`config.mk`:
```
export PLATFORM = ihp-sg13g2
export DESIGN_NAME = if_stage
export DESIGN_NICKNAME = d
export VERILOG_FILES = /design/src/rtl/rv_pipe_pkg.sv /design/src/rtl/hazard_unit.sv /design/src/rtl/if_stage.sv
export SDC_FILE = /design/constraint.sdc
export NUM_CORES = 1
export LEC_CHECK = 0
export ABC_CLOCK_PERIOD_IN_PS = 2900
export BUFFER_PORTS_ARGS = -buffer_cell sg13g2_buf_2
export CORE_MARGIN = 24
export CORE_UTILIZATION = 56
export CTS_CLUSTER_SIZE = 5
export DETAILED_ROUTE_END_ITERATION = 10
export PLACE_DENSITY = 0.91
export SLEW_MARGIN = 5
export SYNTH_ARGS = -nofsm -noshare
export SYNTH_HDL_FRONTEND = slang
export SYNTH_HIERARCHICAL = 1
export SYNTH_SLANG_ARGS = --single-unit
```
`constraint.sdc`:
```
create_clock -name clk -period 2.9 [get_ports clk]
set_input_delay 0.29 -clock clk [delete_from_list [all_inputs] [get_ports clk]]
set_output_delay 0.29 -clock clk [all_outputs]
set_load 0.02 [all_outputs]
```
`src/rtl/rv_pipe_pkg.sv`:
```
// Shared pipeline constants and small helpers for the fetch stage and its neighbours.
package rv_pipe_pkg;

   localparam int PC_W    = 8;
   localparam int INSTR_W = 32;
   localparam int CNT_W   = 16;
   localparam int REG_W   = 5;

   localparam logic [PC_W-1:0]    PC_STEP   = PC_W'(4);
   localparam logic [INSTR_W-1:0] NOP_INSTR = 32'h0000_0013;

   typedef enum logic [1:0] {
      FETCH_ADVANCE,
      FETCH_HOLD,
      FETCH_REDIRECT
   } fetch_op_e;

   // Instruction fetches are word aligned, so the low address bits are dropped.
   function automatic logic [PC_W-1:0] align_pc(input logic [PC_W-1:0] addr);
      return {addr[PC_W-1:2], 2'b00};
   endfunction

   function automatic logic [CNT_W-1:0] sat_inc(input logic [CNT_W-1:0] value);
      return (value == '1) ? value : value + CNT_W'(1);
   endfunction

endpackage

```
`src/rtl/hazard_unit.sv`:
```
// Load-use detector: flags an instruction that reads the register a preceding load
// has not yet written back.
module hazard_unit
   import rv_pipe_pkg::*;
(
   input  logic               mem_read,
   input  logic [REG_W-1:0]   ex_rd,
   input  logic [INSTR_W-1:0] instr,
   output logic               stop
);

   logic [REG_W-1:0] rs1;
   logic [REG_W-1:0] rs2;

   assign rs1 = instr[19:15];
   assign rs2 = instr[24:20];

   // x0 is hardwired to zero, so a load targeting it never creates a dependency.
   assign stop = mem_read && (ex_rd != '0) && ((ex_rd == rs1) || (ex_rd == rs2));

endmodule

```
`src/rtl/if_stage.sv`:
```
// Instruction fetch stage: PC register, fetch/decode latch, load-use stall,
// branch redirect/flush and saturating stall/flush event counters.
module if_stage
   import rv_pipe_pkg::*;
(
   input  logic               clk,
   input  logic               reset,
   output logic [PC_W-1:0]    imem_addr,
   input  logic [INSTR_W-1:0] imem_rdata,
   input  logic               branch_taken,
   input  logic [PC_W-1:0]    branch_target,
   input  logic               idex_MemRead,
   input  logic [REG_W-1:0]   idex_rd,
   output logic [PC_W-1:0]    Curr_Pc,
   output logic [INSTR_W-1:0] Curr_Instr,
   output logic               stop,
   output logic               branch_reset,
   output logic [CNT_W-1:0]   stall_cnt,
   output logic [CNT_W-1:0]   flush_cnt
);

   logic [PC_W-1:0] pc;
   fetch_op_e       op;

   hazard_unit u_hazard (
      .mem_read (idex_MemRead),
      .ex_rd    (idex_rd),
      .instr    (Curr_Instr),
      .stop     (stop)
   );

   assign imem_addr    = pc;
   assign branch_reset = branch_taken;

   // A redirect squashes the stalled instruction anyway, so it outranks the stall.
   always_comb begin
      op = FETCH_ADVANCE;
      if (branch_taken) begin
         op = FETCH_REDIRECT;
      end else if (stop) begin
         op = FETCH_HOLD;
      end
   end

   // NOTE: sequential state uses non-blocking assignments so every register samples
   // the pre-edge values and the block order cannot change the result.
   always_ff @(posedge clk) begin
      if (!reset) begin
         pc         <= '0;
         Curr_Pc    <= '0;
         Curr_Instr <= NOP_INSTR;
         stall_cnt  <= '0;
         flush_cnt  <= '0;
      end else begin
         case (op)
            FETCH_REDIRECT: begin
               pc         <= align_pc(branch_target);
               Curr_Pc    <= '0;
               Curr_Instr <= NOP_INSTR;
               flush_cnt  <= sat_inc(flush_cnt);
            end
            FETCH_HOLD: begin
               stall_cnt  <= sat_inc(stall_cnt);
            end
            default: begin
               pc         <= pc + PC_STEP;
               Curr_Pc    <= pc;
               Curr_Instr <= imem_rdata;
            end
         endcase
      end
   end

endmodule

```
# Word-level counts from Yosys, hierarchy flattened
# Index checks and enable logic that the tools add are counted.
dict set report totals {
  ff_bits 80
  out_inout_bits 82
  word_cells 27
}
dict set report op_classes {
  add_sub_neg 3
  n_eq_ne 6
  mux 5
  bitwise_logic 2
  reduce_logical 6
}
# op count
set op_table {}
lappend op_table {{case mux 32 bit (2 select lines)} 1}
lappend op_table {{adder 16 x 1 -> 16 bit (second input constant)} 2}
lappend op_table {{== test 16 bit (second input constant)} 2}
lappend op_table {{case mux 8 bit (2 select lines)} 2}
lappend op_table {{== test 5 bit} 2}
lappend op_table {{adder 8 x 3 -> 8 bit (second input constant)} 1}
lappend op_table {{nonzero test 5 bit} 1}
lappend op_table {{AND reduction 2 bit} 2}
lappend op_table {{== test 2 x 1 -> 1 bit (second input constant)} 1}
lappend op_table {{== test 2 bit (second input constant)} 1}
lappend op_table {{logical AND 1 bit} 2}
lappend op_table {{2-to-1 mux 2 bit} 1}
lappend op_table {{inverter 1 bit} 2}
lappend op_table {{logical OR 1 bit} 1}
lappend op_table {{2-to-1 mux 1 bit} 1}

# Longest topological paths before layout
# Gate-level depths: netlist of run 1.
dict set report depth {
  ltp_word 7
  depth_mapped 9
  mapped_depth_nobuf 8
}

# By module
# The synthesis of run 1 kept the hierarchy.
# module instances cells_each area_per_inst_um2 seq_area_each_um2
set modules_own_cells {}
lappend modules_own_cells {if_stage 1 405 6800.4 3772.1}
lappend modules_own_cells {hazard_unit 1 17 228.6 0.0}

# Worst setup path after synthesis of run 1
# OpenSTA, ideal clock, no wires.
dict set report synth_timing {
  path_type {input -> register}
  start {input idex_rd[3]}
  end {register stall_cnt[13]}
  arrival_time_ns 1.609
  required_ns 2.762
  path_slack_ns 1.152
  path_stages 9
  path_buffers 1
  cell_sequence {xor2_1 > nor3_2 > nand3_1 > a21oi_1 > nand3b_1 > buf_1 > nor4_2 > nand3_1 > a221oi_1}
}
dict set report synth_via {
  elab_chain_cells 7
  elab_cells_between_ends 10
  classes_between {eq/ne: 3; mux: 2; reduce/logical: 5}
}
# item line_no
set synth_rtl {}
lappend synth_rtl {{start, declared} if_stage.sv:13} ;# input logic [REG_W-1:0] idex_rd,
lappend synth_rtl {{== test 5 bit / nonzero test 5 bit (equally long branches)} hazard_unit.sv:19} ;# assign stop = mem_read && (ex_rd != '0) && ((ex_rd == rs1) || (ex_rd == rs2));
lappend synth_rtl {{logical OR 1 bit / logical AND 1 bit (equally long branches)} hazard_unit.sv:19}
lappend synth_rtl {{logical AND 1 bit (*)} hazard_unit.sv:19}
lappend synth_rtl {{net stop} if_stage.sv:16} ;# output logic stop,
lappend synth_rtl {{2-to-1 mux 1 bit (*)} if_stage.sv:40} ;# end else if (stop) begin
lappend synth_rtl {{2-to-1 mux 2 bit (*)} if_stage.sv:38} ;# if (branch_taken) begin
lappend synth_rtl {{== test 2 x 1 -> 1 bit (*)} if_stage.sv:55} ;# case (op)
lappend synth_rtl {{AND reduction 2 bit (no line) (*)} -}
lappend synth_rtl {{end signal, assigned} if_stage.sv:63} ;# stall_cnt <= sat_inc(stall_cnt);
lappend synth_rtl {{end, declared} if_stage.sv:18} ;# output logic [CNT_W-1:0] stall_cnt,
# The timed path passes the listed nets; every way through them passes the cells marked *.
# A chain may end at the register's enable or synchronous reset.

# Worst setup path after layout of run 1
dict set report layout_timing {
  start {register Curr_Instr[20]}
  end {output stop}
}
dict set report layout_via {
  elab_chain_cells 3
}
# item line_no
set layout_rtl {}
lappend layout_rtl {{start, declared} if_stage.sv:15} ;# output logic [INSTR_W-1:0] Curr_Instr,
lappend layout_rtl {{start signal, assigned} if_stage.sv:68} ;# Curr_Instr <= imem_rdata;
lappend layout_rtl {{== test 5 bit} hazard_unit.sv:19}
lappend layout_rtl {{logical OR 1 bit} hazard_unit.sv:19}
lappend layout_rtl {{logical AND 1 bit} hazard_unit.sv:19}
lappend layout_rtl {{end, declared} if_stage.sv:16}
# Every way passes these cells.

==> results of run 1 <==
==> worst paths after layout <==
check                                                  from                     endpoint  slack (ps)  cells past startpoint
worst max register to register  Curr_Instr[20]$_SDFFE_PN0N_  Curr_Instr[30]$_SDFFE_PN0N_        1050                     11
worst min-delay path                          imem_rdata[2]   Curr_Instr[2]$_SDFFE_PN0N_         130                      3
worst max-delay path            Curr_Instr[20]$_SDFFE_PN0N_                         stop         890                      8
worst min register to register   Curr_Instr[9]$_SDFFE_PN0N_   Curr_Instr[9]$_SDFFE_PN0N_         290                      2
==> power by group through the flow <==
stage | combinational, mW | clock (mW) | sequential (mW)
after floorplan | 0.0678 | 0 | 1.51
after global routing | 0.165 | 0.752 | 1.48
after global placement | 0.143 | 0 | 1.49
after CTS | 0.149 | 0.704 | 1.48
after detailed placement | 0.148 | 0 | 1.49
final | 0.150 | 0.692 | 1.48
==> metrics by stage <==
stage          hold slack, ps  area (um^2)  cells  worst slack, ps  utilization (%)
3_3_place_gp              282         8720    624              944             73.7
4_1_cts                   126         9130    644              846             77.1
5_1_grt                   111         9130    644              714             77.1
6_report                  134         9130    644              888             77.1
3_5_place_dp              287         8720    624              863             73.7
2_1_floorplan             333         7590    499             1150                -
==> per-layer routing <==
layer | global-route usage [%] | part of all wire [%] | vias to the layer above
Metal1 | - | - | 1866
Metal2 | 21.5 | 53 | 1620
Metal3 | 13.2 | 45 | 98
Metal4 | 0 | 2.3 | 2
Metal5 | 0 | 0.032 | -
==> area by class of cell <==
cell class | instances | share of cell area [%]
Sequential cell | 77 | 41.3
Multi-Input combinational cell | 302 | 32.5
Timing Repair Buffer | 153 | 14.7
Tie cell | 79 | 6.28
Clock buffer | 17 | 4.29
Inverter | 13 | 0.775
Clock inverter | 3 | 0.179
==> worst max-delay path: cells and delay by family, from the launching register on <==
kind | cells | cell delay [ps]
compound gates | 1 | 170
xor+xnor | 1 | 120
buf+inv | 4 | 700
flops | 1 | 200
simple gates | 2 | 190
==> placed cells by master, fill, tap and decap left out, types with 13 or more instances in the layout <==
| cell | Yosys | layout |
|---|---|---|
| a21oi_1 | 59 | 59 |
| buf_1 | 27 | 27 |
| buf_2 | 1 | 126 |
| buf_8 | 0 | 16 |
| dfrbpq_1 | 77 | 77 |
| inv_1 | 13 | 16 |
| mux2_1 | 13 | 13 |
| nand2_1 | 48 | 48 |
| nand2b_1 | 34 | 34 |
| nor2_1 | 26 | 26 |
| o21ai_1 | 20 | 20 |
| tiehi | 1 | 77 |
==> logic make-up after synthesis <==
group                  count (synthesis)
AND/OR/NAND/NOR                      195
flip-flops                            77
other                                  2
AO/OA/AOI/OAI                         80
buffers and inverters                 41
multiplexers                          13
XOR/XNOR                              14
==> sequential cells by signal, indices dropped and copies added, names as in the netlist <==
| signal | count |
|---|---|
| flush_cnt | 16 |
| Curr_Pc | 7 |
| imem_addr | 6 |
| Curr_Instr | 32 |
| stall_cnt | 16 |
==> run_results.csv, run 1 <==
group,metric,value,unit
yosys,synth_cells,422,
power_and_ir_drop,switching_share,16.2,%
yosys,synth_comb_area_leader,"simple AND/OR/NAND/NOR gates",
placement,io_buffers,126,
run_status,status,"finished, violations left",
clock_tree,path_clk_slew,30,ps
sta,min_period,2010,ps
clock_tree,cts.sinks,77,
placement,place_congestion,0.584,
yosys,synthXorXnorAreaFrac,2.89,%
drt,wl_metal2,8.25,mm
drt,wl_metal3,7.03,mm
setup_path,worstSetupPathType,"flop to primary output",
clock_tree,ctsResizeCount,0,
global_routing,grt_pass1_vias,3662,
power_and_ir_drop,power.share.combinational,6.5,%
drt,first_pass_iters,4,
setup_path,cp-start-kind,"flop",
yosys,synthTopCellsByArea,"dfrbpq_1, a21oi_1, nand2_1",
power_and_ir_drop,ir_drop,0.00316,V
sta,worst_pin_slew,417,ps
cells_and_area,final_nets,692,
sta,fmax,497,MHz
sta,drv_fanout,1,
sta,drv_slew,0,
floorplan,row_count,28,
power_and_ir_drop,p_clk_share,29.8,%
run_status,violations,"fanout limit",
drt,wl_metal4,365,um
floorplan,initial_core_util,59.4,%
yosys,synth_flop_cell,"dfrbpq_1",
drt,routed_via_density,5.57,
global_routing,grt_first_pass_wirelength,24.6,mm
cells_and_area,seqCellArea,3770,um^2
yosys,synth_most_common_cell,"dfrbpq_1",
setup_path,cp_slowest_stage_delay,200,ps
floorplan,tap_cells,0,
drt,dr.first_iter.drc_count,198,
yosys,synthSimpleGateAreaFrac,25.6,%
sta,finalSetupViolCount,0,
clock_tree,post-cts-setup-buffers,0,
sta,hold_violations,0,
sta,finalClockSkew,4.87,ps
global_routing,antenna_found_initial,0,
floorplan,core-area,11800,um^2
clock_tree,cts_tree,"built",
cells_and_area,multi_input_area,2970,um^2
power_and_ir_drop,total_power,2.32,mW
yosys,synthDistinctLibCells,29,
global_routing,grt_usage,8.45,%
yosys,avgSynthCellArea,16.7,um^2
setup_path,crit_arrival,1720,ps
floorplan,die_w,160,um
global_routing,grt.overflow.total,0,
clock_tree,cts_made_buffers,17,
clock_tree,clk_path_buf_depth,2,
yosys,ys_seq_elements,77,
clock_tree,ctsHoldBuffers,0,
yosys,synthMuxAreaShare,3.36,%
power_and_ir_drop,p_leak,225,nW
sta,fin_crit_sh,69.4,%
floorplan,die_area,25600,um^2
setup_path,worstPathMaxFanout,8,
power_and_ir_drop,seqPwrFrac,63.7,%
drt,ant_nets,0,
sta,rsz0062_at_grt,"false",
setup_path,cpMaxStageDelayCell,"dfrbpq_1",
yosys,synth_top_area_share,53.7,%
setup_path,worst_ep_required_time,2610,ps
yosys,synth_seq_area_share,53.7,%
setup_path,crit_chain,"xor2_1 -> nor3_2 -> nand3_1 -> a21oi_1 -> buf_1 -> buf_1 -> buf_1 -> buf_2",
sta,max_slew_margin,83.4,%
drt,drt_wl_total,15.6,mm
yosys,netlist_top_cells_count,"dfrbpq_1, a21oi_1, nand2_1, nand2b_1, buf_1",
power_and_ir_drop,powerDensity,254,nW/um^2
placement,hpwl,12.8,mm
min_path,hold_path_class,"input port to flop",
power_and_ir_drop,p_switching,0.377,mW
yosys,syn_area,7030,um^2
cells_and_area,drive_above_1_share,23.1,%
clock_tree,clk_latency,340,ps
cells_and_area,n_antenna_cell,0,
sta,tns,0,ps
global_routing,grt_max_degree,17,
floorplan,die_y,160,um
power_and_ir_drop,p_int,1.95,mW
yosys,ys_warn_count,4,
setup_path,critPathCaptureType,"primary output",
clock_tree,cts_htree_levels,4,
drt,wl_per_cell,24.3,um
yosys,synth_top_area_cell,"dfrbpq_1",
yosys,synth_compound_area_share,10.4,%
drt,vias,3586,
cells_and_area,syn_to_final_growth,29.9,%
cells_and_area,n_fill_cell,511,
clock_tree,clock-root-buffer,"buf_4",
run,cap_violations,0,
setup_path,crit_path_frequent_cell,"buf_1",
drt,drc,0,
floorplan,ioPinCount,131,
Power figures use the tool's default switching activity.
==> run 2, diff against run 1 <==
--- a/config.mk
+++ b/config.mk
@@ -5,13 +5,13 @@
 export SDC_FILE = /design/constraint.sdc
 export NUM_CORES = 1
 export LEC_CHECK = 0
-export ABC_CLOCK_PERIOD_IN_PS = 2900
+export ABC_CLOCK_PERIOD_IN_PS = 1700
 export BUFFER_PORTS_ARGS = -buffer_cell sg13g2_buf_2
 export CORE_MARGIN = 24
-export CORE_UTILIZATION = 56
+export CORE_UTILIZATION = 47
 export CTS_CLUSTER_SIZE = 5
 export DETAILED_ROUTE_END_ITERATION = 10
-export PLACE_DENSITY = 0.91
+export PLACE_DENSITY = 0.82
 export SLEW_MARGIN = 5
 export SYNTH_ARGS = -nofsm -noshare
 export SYNTH_HDL_FRONTEND = slang
==> constraint.sdc (replaced) <==
create_clock -name clk -period 1.7 [get_ports clk]
set_input_delay 0.17 -clock clk [delete_from_list [all_inputs] [get_ports clk]]
set_output_delay 0.17 -clock clk [all_outputs]
set_load 0.02 [all_outputs]
==> run_results.csv, run 2 (synthesized netlist as in run 1, its figures left out) <==
group,metric,value,unit
power_and_ir_drop,powerDensity,424,nW/um^2
cells_and_area,final_cell_mix,"buf_2, dfrbpq_1, tiehi",
setup_path,worst_ep_required_time,1530,ps
drt,wl_per_cell,23.8,um
sta,hold_violations,0,
cells_and_area,drive_above_1_share,23.2,%
cells_and_area,multi_input_area,2970,um^2
setup_path,crit_chain,"xor2_1 -> nor3_2 -> nand3_1 -> a21oi_2 -> buf_2 -> buf_2 -> buf_2",
run,cap_violations,0,
drt,routed_via_density,5.23,
cells_and_area,syn_to_final_growth,33.3,%
floorplan,tap_cells,0,
setup_path,crit_path_frequent_cell,"buf_2",
sta,finalSetupViolCount,0,
sta,worst_pin_slew,397,ps
clock_tree,cts.sinks,77,
placement,io_buffers,126,
drt,drt_wl_total,15.8,mm
placement,hpwl,12.9,mm
clock_tree,cts_htree_levels,4,
clock_tree,cts_made_buffers,17,
setup_path,critPathCaptureType,"primary output",
sta,fmax,632,MHz
clock_tree,cts_tree,"built",
setup_path,crit_arrival,1410,ps
drt,ant_nets,0,
setup_path,worstSetupPathType,"flop to primary output",
sta,tns,0,ps
setup_path,reg2reg_from,"Curr_Instr[20]$_SDFFE_PN0N_",
sta,fin_crit_sh,93.0,%
cells_and_area,final_common_cell,"buf_2",
global_routing,grt_max_degree,17,
floorplan,die_area,29000,um^2
sta,rsz0062_at_grt,"false",
sta,min_period,1580,ps
cells_and_area,largest_reg_flops,32,
min_path,hp-start,"branch_target[5]",
clock_tree,post-cts-setup-buffers,0,
global_routing,grt_pass1_vias,3523,
setup_path,cp_slowest_stage_delay,210,ps
power_and_ir_drop,p_leak,357,nW
clock_tree,clk_latency,330,ps
setup_path,critPathLaunch,"Curr_Instr[20]$_SDFFE_PN0N_",
cells_and_area,n_fill_cell,735,
clock_tree,path_clk_slew,30,ps
placement,placed_cells_incl_taps,633,
setup_path,cp-start-kind,"flop",
cells_and_area,fin_cells,663,
setup_path,cpMaxStageDelayCell,"dfrbpq_1",
setup_path,worstPathMaxFanout,8,
sta,drv_fanout,1,
floorplan,row_count,31,
sta,max_slew_margin,84.1,%
placement,place_congestion,0.596,
clock_tree,clock-root-buffer,"buf_4",
cells_and_area,reg_top3,"Curr_Instr x32, flush_cnt x16, stall_cnt x16",
floorplan,die_y,170,um
drt,first_pass_iters,4,
run_status,violations,"fanout limit",
clock_tree,clk_path_buf_depth,2,
floorplan,die_w,170,um
cells_and_area,n_antenna_cell,0,
sta,finalClockSkew,8.67,ps
floorplan,core-area,14300,um^2
min_path,hold_path_class,"input port to flop",
drt,drc,0,
cells_and_area,final_nets,711,
cells_and_area,regMostFlops,"Curr_Instr",
drt,dr.first_iter.drc_count,148,
drt,vias,3468,
run_status,status,"finished, violations left",
floorplan,initial_core_util,49.2,%
global_routing,grt_first_pass_wirelength,23.6,mm
sta,drv_slew,0,
global_routing,grt.overflow.total,0,
global_routing,grt_usage,7.19,%
power_and_ir_drop,ir_drop,0.00635,V
floorplan,ioPinCount,131,
cells_and_area,seqCellArea,3770,um^2
global_routing,antenna_found_initial,0,
run 2: changes by cell type in the layout (fill, tap and decap cells not counted), sizes merged:
cell,before,now
buf,170,179
dlygate4sd3,0,10
run 2: worst max-delay path, delay by kind of cell (launching register included):
kind / cells / cell delay (ps)
DFF: 1 / 210
buffers and inverters: 3 / 390
xor gates and xnor gates: 1 / 130
and+or+nand+nor: 2 / 220
AOI/OAI and AO/OA: 1 / 140
run 2: worst paths after layout:
| kind | endpoint | slack, ps | cells past startpoint |
|---|---|---|---|
| min | imem_addr[5]$_SDFFE_PN0N_ | 20 | 3 |
| min reg2reg | Curr_Instr[12]$_SDFFE_PN0N_ | 290 | 2 |
| max | stop | 120 | 7 |
| max reg2reg | stall_cnt[11]$_SDFFE_PN0P_ | 130 | 9 |
run 2: area by class of cell:
cell class,instances,share of cell area [%]
Inverter,13,0.755
Multi-Input combinational cell,302,31.7
Tie cell,79,6.12
Timing Repair Buffer,172,16.8
Sequential cell,77,40.3
Clock inverter,3,0.174
Clock buffer,17,4.18
run 2: per-layer routing:
| layer | up-vias | GRT usage (%) | routed length (um) |
|---|---|---|---|
| Metal1 | 1906 | - | - |
| Metal2 | 1523 | 17.6 | 8400 |
| Metal3 | 39 | 11.8 | 7220 |
| Metal4 | 0 | 0 | 146 |
| Metal5 | - | 0 | 0 |
run 2: what timing repair did:
item,4_1_cts,5_1_grt
resized for setup,1,2
hold buffers,0,10
hold endpoints to repair,0,10
setup endpoints to repair,1,4
run 2: through the flow:
step	utilization [%]	hold WS [ps]	power [mW]	worst slack [ps]	instance area [um^2]
5_1_grt	65.6	5.53	4.11	10.6	9370
2_1_floorplan	-	280	2.69	2.33	7590
3_5_place_dp	61.5	283	2.80	56.8	8790
3_3_place_gp	61.5	279	2.80	70.4	8790
4_1_cts	64.4	0.758	3.99	14.5	9200
6_report	65.6	18.3	3.97	119	9370
run 2: where the power goes:
| group | internal [mW] | total (mW) | switching (mW) |
|---|---|---|---|
| clock network | 0.713 | 1.17 | 0.458 |
| registers | 2.50 | 2.53 | 0.0248 |
| logic | 0.118 | 0.273 | 0.155 |
